==> config.mk <==
export PLATFORM = ihp-sg13g2
export DESIGN_NAME = decode_stage_skid_flat
export DESIGN_NICKNAME = d
export VERILOG_FILES = /design/src/rtl/decoder_pkg.sv /design/src/rtl/decode_stage_skid_if.sv /design/src/rtl/instr_field_extract.sv /design/src/rtl/decode_stage_skid.sv /design/src/flat_wrapper.sv
export SDC_FILE = /design/constraint.sdc
export NUM_CORES = 1
export LEC_CHECK = 0
export BUFFER_PORTS_ARGS = -buffer_cell sg13g2_buf_2
export CAP_MARGIN = 20
export CORE_ASPECT_RATIO = 0.8
export CORE_MARGIN = 22
export CORE_UTILIZATION = 41
export DETAILED_ROUTE_END_ITERATION = 8
export GPL_TIMING_DRIVEN = 0
export PLACE_DENSITY = 0.68
export SLEW_MARGIN = 15
export SYNTH_ARGS = -nofsm -noshare
export SYNTH_HDL_FRONTEND = slang
export SYNTH_SLANG_ARGS = --single-unit
==> constraint.sdc <==
create_clock -name clk -period 1.4 [get_ports clk]
set_input_delay 0.07 -clock clk [delete_from_list [all_inputs] [get_ports clk]]
set_output_delay 0.07 -clock clk [all_outputs]
set_load 0.02 [all_outputs]
==> src/rtl/decoder_pkg.sv <==
// decoder_pkg: MIPS opcode constants, type codes, skid-buffer states and the type classifier
package decoder_pkg;
  localparam logic [5:0] OP_RTYPE = 6'h00;
  localparam logic [5:0] OP_J     = 6'h02;
  localparam logic [5:0] OP_JAL   = 6'h03;
  localparam logic [5:0] OP_ANDI  = 6'h0C;
  localparam logic [5:0] OP_ORI   = 6'h0D;
  localparam logic [5:0] OP_XORI  = 6'h0E;
  localparam logic [5:0] OP_LUI   = 6'h0F;
  localparam logic [1:0] TYPE_R   = 2'b00;
  localparam logic [1:0] TYPE_I   = 2'b01;
  localparam logic [1:0] TYPE_J   = 2'b10;
  localparam logic [1:0] TYPE_RSV = 2'b11;
  typedef enum logic [1:0] {
    ST_EMPTY = 2'd0,
    ST_ONE   = 2'd1,
    ST_FULL  = 2'd2
  } state_e;
  // Opcodes 0x10-0x13 are the coprocessor group, which share the top four bits 0100
  function automatic logic [1:0] instr_type(input logic [5:0] op);
    return op == OP_RTYPE ? TYPE_R :
           (op == OP_J || op == OP_JAL) ? TYPE_J :
           op[5:2] == 4'b0100 ? TYPE_RSV : TYPE_I;
  endfunction
  function automatic logic imm_zero_ext(input logic [5:0] op);
    return op == OP_ANDI || op == OP_ORI || op == OP_XORI;
  endfunction
endpackage

==> src/rtl/decode_stage_skid_if.sv <==
// decode_stage_skid_if: fetch-side and decode-side valid/ready bundle of the decode stage
interface decode_stage_skid_if #(
  parameter int INSTR_W = 32,
  parameter int PC_W    = 32,
  parameter int DATA_W  = 32,
  parameter int OPC_W   = 7
);
  logic               flush;
  logic               in_valid;
  logic               in_ready;
  logic [INSTR_W-1:0] in_instr;
  logic [PC_W-1:0]    in_pc;
  logic               out_valid;
  logic               out_ready;
  logic [1:0]         out_type;
  logic [OPC_W-1:0]   out_opcode;
  logic [4:0]         out_rs;
  logic [4:0]         out_rt;
  logic [4:0]         out_rd;
  logic [4:0]         out_shamt;
  logic [5:0]         out_funct;
  logic [DATA_W-1:0]  out_imm_ext;
  logic [PC_W-1:0]    out_jump_tgt;
  logic [PC_W-1:0]    out_pc;
  modport master (
    output flush, in_valid, in_instr, in_pc, out_ready,
    input  in_ready, out_valid, out_type, out_opcode, out_rs, out_rt, out_rd,
           out_shamt, out_funct, out_imm_ext, out_jump_tgt, out_pc
  );
  modport slave (
    input  flush, in_valid, in_instr, in_pc, out_ready,
    output in_ready, out_valid, out_type, out_opcode, out_rs, out_rt, out_rd,
           out_shamt, out_funct, out_imm_ext, out_jump_tgt, out_pc
  );
endinterface

==> src/rtl/instr_field_extract.sv <==
// instr_field_extract: combinational MIPS field split, type, immediate extension and jump target
module instr_field_extract
  import decoder_pkg::*;
#(
  parameter int INSTR_W = 32,
  parameter int PC_W    = 32,
  parameter int DATA_W  = 32,
  parameter int OPC_W   = 7
) (
  input  logic [INSTR_W-1:0] instr,
  input  logic [PC_W-1:0]    pc,
  output logic [1:0]         typ,
  output logic [OPC_W-1:0]   opcode,
  output logic [4:0]         rs,
  output logic [4:0]         rt,
  output logic [4:0]         rd,
  output logic [4:0]         shamt,
  output logic [5:0]         funct,
  output logic [DATA_W-1:0]  imm_ext,
  output logic [PC_W-1:0]    jump_tgt
);
  localparam logic [PC_W-1:0] REGION_MASK = ~PC_W'(28'hFFF_FFFF);
  logic [5:0]      op;
  logic [15:0]     imm;
  logic [PC_W-1:0] pc_plus4;
  always_comb begin
    op = instr[31:26];
    imm = instr[15:0];
    typ = instr_type(op);
    opcode = OPC_W'(op);
    {rs, rt, rd, shamt, funct} = instr[25:0];
    imm_ext = op == OP_LUI ? DATA_W'({imm, 16'h0000}) :
              imm_zero_ext(op) ? DATA_W'(imm) :
              {{(DATA_W-16){imm[15]}}, imm};
    pc_plus4 = pc + PC_W'(4);
    // Keep the 256 MB region of pc+4 and drop in the word-aligned 26-bit index
    jump_tgt = (pc_plus4 & REGION_MASK) | PC_W'({instr[25:0], 2'b00});
  end
endmodule

==> src/rtl/decode_stage_skid.sv <==
// decode_stage_skid: registered MIPS decode stage with a two-entry skid buffer on valid/ready
module decode_stage_skid
  import decoder_pkg::*;
#(
  parameter int INSTR_W = 32,
  parameter int PC_W    = 32,
  parameter int DATA_W  = 32,
  parameter int OPC_W   = 7
) (
  input logic clk,
  input logic rst,
  decode_stage_skid_if.slave io
);
  localparam int ENT_W = 2 + OPC_W + 26 + DATA_W + 2 * PC_W;
  state_e            state_q, state_d;
  logic [ENT_W-1:0]  main_q, main_d, skid_q, skid_d, dec_ent;
  logic [1:0]        dec_type;
  logic [OPC_W-1:0]  dec_opcode;
  logic [4:0]        dec_rs, dec_rt, dec_rd, dec_shamt;
  logic [5:0]        dec_funct;
  logic [DATA_W-1:0] dec_imm;
  logic [PC_W-1:0]   dec_tgt;
  logic              acc, pop, load_main, load_skid, skid_to_main;
  instr_field_extract #(
    .INSTR_W(INSTR_W),
    .PC_W   (PC_W),
    .DATA_W (DATA_W),
    .OPC_W  (OPC_W)
  ) u_extract (
    .instr   (io.in_instr),
    .pc      (io.in_pc),
    .typ     (dec_type),
    .opcode  (dec_opcode),
    .rs      (dec_rs),
    .rt      (dec_rt),
    .rd      (dec_rd),
    .shamt   (dec_shamt),
    .funct   (dec_funct),
    .imm_ext (dec_imm),
    .jump_tgt(dec_tgt)
  );
  assign dec_ent = {dec_type, dec_opcode, dec_rs, dec_rt, dec_rd, dec_shamt, dec_funct,
                    dec_imm, dec_tgt, io.in_pc};
  assign {io.out_type, io.out_opcode, io.out_rs, io.out_rt, io.out_rd, io.out_shamt,
          io.out_funct, io.out_imm_ext, io.out_jump_tgt, io.out_pc} = main_q;
  always_ff @(posedge clk) begin
    if (rst) begin
      state_q <= ST_EMPTY;
      main_q <= '0;
      skid_q <= '0;
    end else begin
      state_q <= state_d;
      main_q <= main_d;
      skid_q <= skid_d;
    end
  end
  // in_ready depends only on state and rst, so out_ready never reaches it combinationally
  always_comb begin
    io.out_valid = state_q != ST_EMPTY;
    io.in_ready = state_q != ST_FULL && !rst;
    acc = io.in_valid && io.in_ready;
    pop = io.out_valid && io.out_ready;
    load_main = acc && (state_q == ST_EMPTY || pop);
    load_skid = acc && state_q == ST_ONE && !pop;
    skid_to_main = pop && state_q == ST_FULL;
  end
  always_comb begin
    state_d = ST_EMPTY;
    case (state_q)
      ST_EMPTY: state_d = acc ? ST_ONE : ST_EMPTY;
      ST_ONE:   state_d = (acc && !pop) ? ST_FULL : (pop && !acc) ? ST_EMPTY : ST_ONE;
      ST_FULL:  state_d = pop ? ST_ONE : ST_FULL;
      default:  state_d = ST_EMPTY;
    endcase
    if (io.flush) state_d = ST_EMPTY;
  end
  always_comb begin
    main_d = load_main ? dec_ent : skid_to_main ? skid_q : main_q;
    skid_d = load_skid ? dec_ent : skid_q;
  end
endmodule
==> src/flat_wrapper.sv <==
// flat-port wrapper written by rule: the top's interface ports become plain ports
module decode_stage_skid_flat import decoder_pkg::*;
#(
  parameter int INSTR_W = 32,
  parameter int PC_W    = 32,
  parameter int DATA_W  = 32,
  parameter int OPC_W   = 7
)
  (clk, rst, io_flush, io_in_valid, io_in_instr, io_in_pc, io_out_ready, io_in_ready, io_out_valid, io_out_type, io_out_opcode, io_out_rs, io_out_rt, io_out_rd, io_out_shamt, io_out_funct, io_out_imm_ext, io_out_jump_tgt, io_out_pc);
  decode_stage_skid_if #(.INSTR_W(INSTR_W), .PC_W(PC_W), .DATA_W(DATA_W), .OPC_W(OPC_W)) io_i ();
  input logic clk;
  input logic rst;
  input wire logic [$bits(io_i.flush)-1:0] io_flush;
  input wire logic [$bits(io_i.in_valid)-1:0] io_in_valid;
  input wire logic [$bits(io_i.in_instr)-1:0] io_in_instr;
  input wire logic [$bits(io_i.in_pc)-1:0] io_in_pc;
  input wire logic [$bits(io_i.out_ready)-1:0] io_out_ready;
  output wire logic [$bits(io_i.in_ready)-1:0] io_in_ready;
  output wire logic [$bits(io_i.out_valid)-1:0] io_out_valid;
  output wire logic [$bits(io_i.out_type)-1:0] io_out_type;
  output wire logic [$bits(io_i.out_opcode)-1:0] io_out_opcode;
  output wire logic [$bits(io_i.out_rs)-1:0] io_out_rs;
  output wire logic [$bits(io_i.out_rt)-1:0] io_out_rt;
  output wire logic [$bits(io_i.out_rd)-1:0] io_out_rd;
  output wire logic [$bits(io_i.out_shamt)-1:0] io_out_shamt;
  output wire logic [$bits(io_i.out_funct)-1:0] io_out_funct;
  output wire logic [$bits(io_i.out_imm_ext)-1:0] io_out_imm_ext;
  output wire logic [$bits(io_i.out_jump_tgt)-1:0] io_out_jump_tgt;
  output wire logic [$bits(io_i.out_pc)-1:0] io_out_pc;
  assign io_i.flush = io_flush;
  assign io_i.in_valid = io_in_valid;
  assign io_i.in_instr = io_in_instr;
  assign io_i.in_pc = io_in_pc;
  assign io_i.out_ready = io_out_ready;
  assign io_in_ready = io_i.in_ready;
  assign io_out_valid = io_i.out_valid;
  assign io_out_type = io_i.out_type;
  assign io_out_opcode = io_i.out_opcode;
  assign io_out_rs = io_i.out_rs;
  assign io_out_rt = io_i.out_rt;
  assign io_out_rd = io_i.out_rd;
  assign io_out_shamt = io_i.out_shamt;
  assign io_out_funct = io_i.out_funct;
  assign io_out_imm_ext = io_i.out_imm_ext;
  assign io_out_jump_tgt = io_i.out_jump_tgt;
  assign io_out_pc = io_i.out_pc;
  decode_stage_skid #(.INSTR_W(INSTR_W), .PC_W(PC_W), .DATA_W(DATA_W), .OPC_W(OPC_W)) u_core (.clk(clk), .rst(rst), .io(io_i));
endmodule
==> results of run 1 <==
==> layer usage <==
layer | vias up | wire length, um | track usage
Metal5 | - | 20 | 0
Metal4 | 3 | 1250 | 0.00344
Metal3 | 186 | 21200 | 0.159
Metal2 | 3944 | 23000 | 0.223
Metal1 | 4498 | - | -
==> where the power goes <==
part           switching, mW  internal [mW]
sequential            0.0601           8.18
combinational          0.615          0.434
clock                   1.73           3.15
==> cell usage after synthesis (2+ instances only) <==
cell        n  share of area
nand4_1     7         0.0044
buf_8       5         0.0069
xor2_1      4         0.0034
and2_1     33          0.017
mux2_1     16          0.017
and4_1      2         0.0017
buf_1      68          0.029
buf_4      13          0.011
nor4_1      4         0.0025
inv_1       5         0.0016
a221oi_1   17          0.014
nor2b_1     2         0.0011
a22oi_1    99          0.063
o21ai_1    10         0.0053
a21o_1     13         0.0096
nor3_1      3         0.0016
nor2_1     42          0.018
nand3_1     4         0.0021
dfrbpq_1  206           0.59
and3_1      2         0.0015
a21oi_1   162          0.086
buf_2      28          0.015
nand2_1   221          0.094
==> layout make-up <==
type / count / area, um^2
Clock buffer: 33 / 1390
Inverter: 5 / 29.0
Timing Repair Buffer: 342 / 3650
Multi-Input combinational cell: 648 / 5990
Buffer: 114 / 1080
Sequential cell: 206 / 10100
Clock inverter: 1 / 7.26
Fill cell: 2209 / 17700
Tie cell: 209 / 1520
==> cells by family (layout without fill, tap and decap cells) <==
family,after synthesis,in the layout,share of synthesized area
AND/OR/NAND/NOR,326,326,0.149
XOR/XNOR,4,4,0.00339
multiplexers,16,16,0.0169
buffers and inverters,119,495,0.0631
AO/OA/AOI/OAI,302,302,0.179
other,2,209,0.000847
flip-flops,206,206,0.589
==> what timing repair did <==
item / CTS / global route
pin swaps: 2 / 3
setup buffers: 6 / 2
endpoints found under the setup margin: 159 / 133
hold endpoints to repair: 95 / 0
hold buffers: 62 / 0
resized for setup: 40 / 33
==> worst max-delay path by stage <==
stage / from / end / slack, ns / cells after the start
detailed placement: u_core.state_q[0] / u_core.skid_q[20] / -0.40 / 10
global route: u_core.state_q[1] / u_core.main_q[106] / -0.004 / 9
CTS: u_core.state_q[1] / u_core.main_q[118] / 0.005 / 12
floorplan: u_core.state_q[1] / u_core.main_q[70] / 0.30 / 8
finish: u_core.state_q[1] / u_core.main_q[124] / 0.05 / 12
global placement: u_core.state_q[1] / u_core.main_q[105] / 0.08 / 7
==> flip-flops by register name, summed over array words and instances (netlist names) <==
name	cells
u_core.main_q	102
u_core.skid_q	102
u_core.state_q	2
==> worst reg2reg max path, stage delays in order, from the launching register on <==
cell and delay (ns):
dfrbpq_1 0.18, buf_8 0.08, nor2b_2 0.09, and2_1 0.09
buf_8 0.09, nor2_1 0.07, buf_4 0.12, buf_8 0.08
buf_8 0.09, buf_4 0.10, buf_8 0.08, nand2_1 0.06
a21oi_1 0.09
==> stage by stage <==
step / setup slack (ns) / area [um^2] / total power [mW]
final: 0.0522 / 23800 / 14.2
after floorplan: 0.298 / 18700 / 8.75
after global routing: -0.00356 / 23800 / 14.5
after detailed placement: -0.396 / 21000 / 9.19
after CTS: 0.00547 / 23600 / 14.2
after global placement: 0.0778 / 20400 / 9.13
==> run_results.csv, run 1 <==
group,metric,value,unit
power_and_ir_drop,power_density,597,mW/mm^2
worst_setup_path,crit_type,"reg -> reg",
worst_setup_path,worstPathArrival,1.52,ns
timing,slew_headroom,0.879,
worst_setup_path,cp_max_fo,8,
yosys,syn_avg_cell_area,17.6,um^2
place,io_buffers,195,
die,start_util,0.414,
timing,hold_violations,0,
worst_setup_path,crit_family,"buffers and inverters",
worst_setup_path,slowest_stage,"dfrbpq_1",
hold_path,holdPathStages,3,
run,cap_violations,0,
grt,grt_max_degree,9,
clock_network,insertion_delay,0.30,ns
power_and_ir_drop,peakVddDrop,9.84,mV
die,die_w,273,um
yosys,ys_types,32,
timing,drv_fanout,0,
timing,finalSetupTns,0,ns
clock_network,clock-sinks,206,
worst_setup_path,r2r_slack,0.05,ns
route,viasPerCell,5.54,
yosys,synth-seq-cells,206,
outcome,status,"completed",
timing,holdWs,0.0176,ns
yosys,synth_area,0.0171,mm^2
route,wl,45400,um
yosys,ys.flop_type,"dfrbpq_1",
die,fp.coreArea,0.0415,mm^2
cells_and_area,utilization,0.573,
die,io_pins,202,
timing,fin_crit,1.35,ns
power_and_ir_drop,cellLeakagePower,1260,nW
worst_setup_path,critPathMaxStageDelay,0.18,ns
worst_setup_path,r2r_cells,12,
timing,fin_worst_skew,0.00773,ns
grt,antenna_found_initial,0,
cells_and_area,final_nets,1626,
yosys,yosysSeqAreaShare,0.589,
hold_path,hold_path.class,"in -> reg",
cells_and_area,area_growth,38.5,%
worst_setup_path,cp.required,1.57,ns
route,firstDrtPassIters,4,
die,num_rows,48,
die,taps,0,
worst_setup_path,cp_cell_sequence,"buf_8 -> nor2b_2 -> and2_1 -> buf_8 -> nor2_1 -> buf_4 -> buf_8 -> buf_8 -> buf_4 -> buf_8 -> nand2_1 -> a21oi_1",
timing,setup_violations,0,
clock_network,cts_tree,"built",
hold_path,min-delay-start,"io_in_instr[11]",
timing,drv_slew,0,
cells_and_area,diodes,0,
clock_network,ctsHtreeMaxLevel,2,
worst_setup_path,worst-path-buf-inv,7,
place,hpwl,36500,um
yosys,yosysWarnings,1,
worst_setup_path,rr_endpoint,"u_core.main_q[124]",
worst_setup_path,cp-start-kind,"register",
cells_and_area,fin_cells,1558,
clock_network,cts_buffers,31,
cells_and_area,drive_gt1_frac,0.211,
die,die_y,227,um
timing,tightest_slew,0.303,ns
route,vias,8631,
grt,gr-usage-all-layers,0.0945,
grt,grt_pass1_wl,66800,um
route,post_drt_wl_per_cell,29.2,um
route,antenna_left,0,
hold_path,min_to,"u_core.skid_q[75]",
place,placed_cells,1454,
clock_network,clkSlewWorstSetupHoldPaths,0.03,ns
timing,fmax,0.742,GHz
worst_setup_path,end_kind,"register",
clock_network,cts-root-buf,"buf_8",
worst_setup_path,r2r-start,"u_core.state_q[1]",
cells_and_area,final_cell_mix,"buf_2 (243), nand2_1 (220), tiehi (206)",
yosys,syn-instance-count,975,
timing,period_share,0.963,
worst_setup_path,worst_path_most_repeated_cell,"buf_8",
place,routabilityCongestion,0.521,
grt,grt_pass1_vias,9021,
die,die_area,0.0619,mm^2
clock_network,cts_buffer_depth,3,
route,drcViolationCount,0,
grt,grt_overflow,0,
route,first_iter_violations,374,
cells_and_area,layout_commonest_cell,"buf_2",
Note: power is estimated with default switching activity, not from simulation.
==> inputs of run 2 (changes only) <==
--- a/config.mk
+++ b/config.mk
@@ -6,13 +6,13 @@
 export NUM_CORES = 1
 export LEC_CHECK = 0
 export BUFFER_PORTS_ARGS = -buffer_cell sg13g2_buf_2
-export CAP_MARGIN = 20
+export CAP_MARGIN = 40
 export CORE_ASPECT_RATIO = 0.8
 export CORE_MARGIN = 22
-export CORE_UTILIZATION = 41
+export CORE_UTILIZATION = 60
 export DETAILED_ROUTE_END_ITERATION = 8
 export GPL_TIMING_DRIVEN = 0
-export PLACE_DENSITY = 0.68
+export PLACE_DENSITY = 0.93
 export SLEW_MARGIN = 15
 export SYNTH_ARGS = -nofsm -noshare
 export SYNTH_HDL_FRONTEND = slang
==> constraint.sdc (replaced) <==
create_clock -name clk -period 1.6 [get_ports clk]
set_input_delay 0.08 -clock clk [delete_from_list [all_inputs] [get_ports clk]]
set_output_delay 0.08 -clock clk [all_outputs]
set_load 0.02 [all_outputs]
==> run 2 against run 1 <==
The run now ends with setup timing unresolved. Setup slack worse by 0.13 ns. Wire length up 23%. Critical path depth down 1. Design area down 1.6%. Via count up 22%. Power down 12%. Sequential share of layout area up 0.67 points. Sequential cell count unchanged. Core utilization up 27 points. First-iteration DRC count rose to 3.2 times the previous value. Critical endpoint is now u_core.main_q[71]. Largest cell class unchanged. Highest routed layer unchanged.
==> run_results.csv, run 2 (same netlist as run 1, synthesis figures left out) <==
group,metric,value,unit
power_and_ir_drop,clockPowerShare,0.347,
timing,period_share,1.05,
die,die_w,233,um
worst_setup_path,r2r_cells,10,
timing,tightest_slew,0.336,ns
clock_network,clkSlewWorstSetupHoldPaths,0.03,ns
timing,setup_violations,5,
route,wl,56000,um
grt,grt_max_degree,9,
die,start_util,0.617,
die,fp.coreArea,0.0278,mm^2
route,antenna_left,0,
timing,drv_slew,0,
clock_network,ctsHtreeMaxLevel,2,
power_and_ir_drop,intPower,10.3,mW
route,drcViolationCount,0,
clock_network,cts_buffer_depth,3,
clock_network,insertion_delay,0.31,ns
cells_and_area,final_nets,1615,
outcome,failed_checks,"setup timing",
timing,fmax,0.595,GHz
power_and_ir_drop,p_seq_frac,0.577,
cells_and_area,fin_cells,1547,
grt,grt_overflow,0,
clock_network,cts_tree,"built",
timing,hold_violations,0,
die,num_rows,39,
power_and_ir_drop,cellLeakagePower,487,nW
clock_network,cts-root-buf,"buf_8",
cells_and_area,drive_gt1_frac,0.197,
place,hpwl,36100,um
route,firstDrtPassIters,5,
worst_setup_path,end_kind,"register",
power_and_ir_drop,power_density,535,mW/mm^2
place,routabilityCongestion,0.589,
cells_and_area,diodes,0,
timing,holdWs,0.00425,ns
place,dpl_worst_slack,-0.155,ns
cells_and_area,layout_commonest_cell,"buf_2",
clock_network,clock-sinks,206,
grt,grt_pass1_vias,9776,
die,taps,0,
grt,grt_pass1_wl,79000,um
cells_and_area,area_growth,36.4,%
power_and_ir_drop,peakVddDrop,12.6,mV
worst_setup_path,cp-start-kind,"primary input",
timing,fin_worst_skew,0.0119,ns
grt,gr-usage-all-layers,0.153,
place,io_buffers,195,
grt,antenna_found_initial,0,
worst_setup_path,r2r_slack,-0.03,ns
timing,finalSetupTns,-0.199,ns
die,die_area,0.0455,mm^2
route,vias,10500,
run,cap_violations,0,
timing,fin_crit,1.68,ns
die,io_pins,202,
power_and_ir_drop,p_switching,2.24,mW
power_and_ir_drop,pwr-share-comb,0.076,
worst_setup_path,crit_type,"in -> reg",
clock_network,cts_buffers,31,
place,placed_cells,1454,
hold_path,min_to,"u_core.skid_q[30]",
route,post_drt_wl_per_cell,36.2,um
timing,setup_slack,-0.0794,ns
worst_setup_path,rr_endpoint,"u_core.main_q[71]",
die,die_y,195,um
worst_setup_path,cp_max_fo,8,
worst_setup_path,worstPathArrival,1.84,ns
worst_setup_path,r2r-start,"u_core.state_q[1]",
hold_path,holdPathStages,3,
route,first_iter_violations,1196,
timing,slew_headroom,0.866,
route,viasPerCell,6.78,
hold_path,hold_path.class,"in -> reg",
timing,drv_fanout,0,
cells_and_area,reg_top3,"u_core.main_q x102, u_core.skid_q x102, u_core.state_q x2",
cells_and_area,final_cell_mix,"buf_2 (237), nand2_1 (218), dfrbpq_1 (206), tiehi (206), a21oi_1 (161)",
hold_path,min-delay-start,"io_in_pc[30]",
outcome,status,"finished, violations left",
power_and_ir_drop,netSwitchingFraction,0.179,
worst_setup_path,cp.required,1.76,ns
==> run 2: changes by cell type in the layout (fill, tap and decap cells not counted), moves of 2 or more <==
cell / delta
a21oi_2: -3
nand2_2: +2
buf_2: -6
dlygate4sd3_1: -10
buf_1: +20
nor2_1: -2
nand2_1: -2
buf_8: -8
buf_4: -7
nor2_2: +2
a21oi_1: +3
==> run 2: stage by stage <==
stage | total power [mW] | util | cell area (um^2)
after floorplan | 7.66 | - | 18700
after detailed placement | 8.03 | 0.754 | 21000
final | 12.5 | 0.841 | 23400
after global placement | 7.97 | 0.734 | 20400
after global routing | 12.7 | 0.841 | 23400
after CTS | 12.3 | 0.835 | 23200
==> run 2: timing repair <==
| item | 4_1_cts | 5_1_grt |
|---|---|---|
| gates resized for setup | 10 | 23 |
| pin swaps | 0 | 2 |
| hold buffers | 51 | 1 |
| hold endpoints to repair | 59 | 1 |
| endpoints found under the setup margin | 82 | 91 |
| setup buffers | 0 | 7 |
==> run 2: layout make-up <==
cell class                      count  area (um^2)
Inverter                            5         27.2
Buffer                            114         1060
Multi-Input combinational cell    648         5980
Clock buffer                       33         1390
Timing Repair Buffer              331         3310
Tie cell                          209         1520
Clock inverter                      1         7.26
Sequential cell                   206        10100
Fill cell                         841         4430
==> run 2: routing by layer <==
layer | up-vias | wire [um] | global-route usage
Metal1 | 4473 | - | -
Metal2 | 4885 | 25100 | 0.389
Metal3 | 1068 | 21700 | 0.209
Metal4 | 62 | 8530 | 0.0321
Metal5 | - | 700 | 0.00516
==> run 2: worst max path at each step <==
stage / from / end / cells past startpoint
6_report: io_in_instr[28] / u_core.main_q[71] / 11
3_5_place_dp: io_out_ready / u_core.skid_q[20] / 11
5_1_grt: u_core.state_q[1] / u_core.main_q[74] / 10
3_3_place_gp: u_core.state_q[1] / u_core.main_q[109] / 7
4_1_cts: u_core.state_q[1] / u_core.main_q[127] / 9
2_1_floorplan: u_core.state_q[1] / u_core.main_q[70] / 8
==> run 2: critical path, cell delays in order <==
cell           delay [ns]
dlygate4sd3_1        0.37
buf_2                0.12
and2_1               0.16
and4_1               0.23
buf_2                0.16
nor2b_1              0.05
buf_2                0.11
buf_4                0.10
buf_1                0.16
a22oi_1              0.18
a21oi_1              0.13
==> run 2: power groups by stage <==
stage	logic, mW	clock network, mW	registers (mW)
after floorplan	0.336	0	7.32
after global placement	0.708	0	7.26
after detailed placement	0.768	0	7.27
after CTS	0.865	4.24	7.21
after global routing	1.01	4.45	7.22
final	0.952	4.34	7.21
==> inputs of run 3 (changes only) <==
--- a/config.mk
+++ b/config.mk
@@ -5,7 +5,7 @@
 export SDC_FILE = /design/constraint.sdc
 export NUM_CORES = 1
 export LEC_CHECK = 0
-export BUFFER_PORTS_ARGS = -buffer_cell sg13g2_buf_2
+export BUFFER_PORTS_ARGS = -buffer_cell sg13g2_buf_4
 export CAP_MARGIN = 40
 export CORE_ASPECT_RATIO = 0.8
 export CORE_MARGIN = 22
==> run 3 against run 2 <==
The flow still finishes with violations (setup timing). Maximum frequency grew 3.6%. Clock skew grew 0.0049 ns. First-iteration DRC count grew 57%. Design area grew 5.5%. Cell count grew 0.65%. Clock power grew 2%. Sequential cell count is the same. Hold slack gained 0.020 ns. Sequential share of layout area shrank 2.3 points. Sequential power is essentially flat.
==> run_results.csv, run 3 (same netlist as run 1, synthesis figures left out) <==
group,metric,value,unit
outcome,status,"finished, violations left",
outcome,failed_checks,"setup timing",
power_and_ir_drop,design_power_total,12.8,mW
cells_and_area,seqCellArea,0.0101,mm^2
timing,finalSetupTns,-0.0465,ns
worst_setup_path,worst_path_most_repeated_cell,"buf_2",
place,io_buffers,195,
worst_setup_path,critPathMaxStageDelay,0.40,ns
grt,grt_pass1_vias,10300,
die,io_pins,202,
route,wl_metal3,24900,um
cells_and_area,fin_cells,1557,
die,start_util,0.617,
grt,grt_max_degree,9,
route,first_iter_violations,1873,
clock_network,clkSlewWorstSetupHoldPaths,0.03,ns
timing,holdWs,0.0240,ns
run,cap_violations,0,
power_and_ir_drop,cellLeakagePower,448,nW
timing,fin_crit,1.62,ns
cells_and_area,layout_commonest_cell,"buf_4",
clock_network,clock-sinks,206,
hold_path,min-delay-start,"io_in_instr[30]",
cells_and_area,area_growth,43.9,%
place,routabilityCongestion,0.581,
power_and_ir_drop,intPower,10.4,mW
power_and_ir_drop,p_switching,2.41,mW
die,die_w,233,um
power_and_ir_drop,pwr-share-comb,0.087,
timing,drv_slew,0,
grt,antenna_found_initial,0,
worst_setup_path,cp_max_fo,8,
worst_setup_path,end_kind,"register",
route,antenna_left,0,
timing,period_share,1.01,
place,hpwl,36500,um
timing,tightest_slew,0.342,ns
clock_network,cts_buffers,31,
die,taps,0,
worst_setup_path,cp-start-kind,"primary input",
timing,drv_fanout,0,
worst_setup_path,crit_family,"buffers and inverters",
timing,setup_slack,-0.0203,ns
route,highest_layer,"Metal5",
place,placed_cells,1454,
route,post_drt_wl_per_cell,41.9,um
cells_and_area,utilization,0.887,
power_and_ir_drop,netSwitchingFraction,0.188,
worst_setup_path,cp_cell_sequence,"dlygate4sd3_1 -> buf_4 -> nor2_1 -> and4_1 -> buf_2 -> nor2b_1 -> buf_2 -> buf_4 -> buf_2 -> a22oi_1 -> a21oi_1",
grt,gr-usage-all-layers,0.168,
route,dr_wl_metal4,11300,um
cells_and_area,final_nets,1625,
route,viasPerCell,7.19,
die,fp.coreArea,0.0278,mm^2
timing,fmax,0.617,GHz
worst_setup_path,worstPathArrival,1.79,ns
timing,setup_violations,3,
worst_setup_path,slowest_stage,"dlygate4sd3_1",
route,firstDrtPassIters,5,
die,die_y,195,um
cells_and_area,final_cell_mix,"buf_4 (220), nand2_1 (219), dfrbpq_1 (206), tiehi (206), a21oi_1 (158)",
worst_setup_path,cp.required,1.77,ns
die,num_rows,39,
route,wl_metal2,28300,um
cells_and_area,drive_gt1_frac,0.200,
clock_network,insertion_delay,0.31,ns
worst_setup_path,worst-path-buf-inv,6,
cells_and_area,final_area,0.0247,mm^2
power_and_ir_drop,peakVddDrop,8.81,mV
cells_and_area,fillers,718,
power_and_ir_drop,power_density,518,mW/mm^2
place,placed_area,0.0220,mm^2
power_and_ir_drop,p_seq_frac,0.566,
clock_network,cts_buffer_depth,3,
clock_network,cts_tree,"built",
cells_and_area,diodes,0,
route,wl,65200,um
worst_setup_path,crit_type,"in -> reg",
die,die_area,0.0455,mm^2
timing,fin_worst_skew,0.0169,ns
place,dpl_worst_slack,-0.155,ns
clock_network,ctsHtreeMaxLevel,2,
clock_network,cts-root-buf,"buf_8",
power_and_ir_drop,clockPowerShare,0.347,
cells_and_area,reg_top3,"u_core.main_q x102, u_core.skid_q x102, u_core.state_q x2",
grt,grt_pass1_wl,85900,um
worst_setup_path,r2r-start,"u_core.state_q[0]",
hold_path,hold_path.class,"in -> reg",
route,vias,11200,
grt,grt_overflow,0,
worst_setup_path,crit_start,"io_in_instr[31]",
cells_and_area,multi_input_area,0.00600,mm^2
timing,slew_headroom,0.864,
timing,hold_violations,0,
route,drcViolationCount,0,
-- run 3: cell types whose count changed in the layout (fill, tap and decap cells not counted) --
cell           change
buf_4            +203
buf_2            -198
dlygate4sd3_1     +12
buf_1              -6
a21oi_1            -3
a21oi_2            +3
buf_8              -1
nand2_1            +1
nand2_2            -1
nor2_1             +1
nor2_2             -1
nor2b_1            -1
nor2b_2            +1
-- run 3: final timing paths --
path	endpoint	slack, ns	cells after the start
max	u_core.main_q[79]	-0.02	11
min	u_core.skid_q[126]	0.02	3
max reg2reg	u_core.skid_q[4]	-0.02	9
min reg2reg	u_core.skid_q[21]	0.30	2
-- run 3: area by class of cell --
| class | count | area share |
|---|---|---|
| plain buffers | 114 | 0.0433 |
| clock inverters | 1 | 0.000294 |
| inverters | 5 | 0.00110 |
| multi-input cells | 648 | 0.243 |
| clock buffers | 33 | 0.0563 |
| repair buffers | 341 | 0.186 |
| tie cells | 209 | 0.0615 |
| flip-flops and latches | 206 | 0.409 |
-- run 3: power groups by stage --
stage          Sequential [mW]  Combinational, mW  Clock (mW)
6_report                  7.23               1.11        4.44
3_3_place_gp              7.27              0.805           0
4_1_cts                   7.22              0.989        4.25
2_1_floorplan             7.32              0.336           0
5_1_grt                   7.23               1.17        4.52
3_5_place_dp              7.27              0.864           0
-- run 3: worst register-to-register path, stage delays in order, from the launching register on --
cell and delay [ns]:
dfrbpq_1 0.22, inv_1 0.12, nor4_1 0.20, buf_4 0.19
buf_8 0.09, buf_4 0.13, buf_2 0.13, buf_2 0.16
nand2_1 0.10, a21oi_1 0.13
-- run 3: what timing repair did --
item,in CTS,in global routing
setup endpoints to repair,76,92
hold buffers,62,2
hold endpoints to repair,82,2
resized for setup,9,37
pin swaps,0,2
setup buffers,0,5
-- run 3: layer usage --
layer   vias up  track usage
Metal2     5269        0.424
Metal4       82       0.0397
Metal5        -      0.00326
Metal1     4506            -
Metal3     1343        0.229
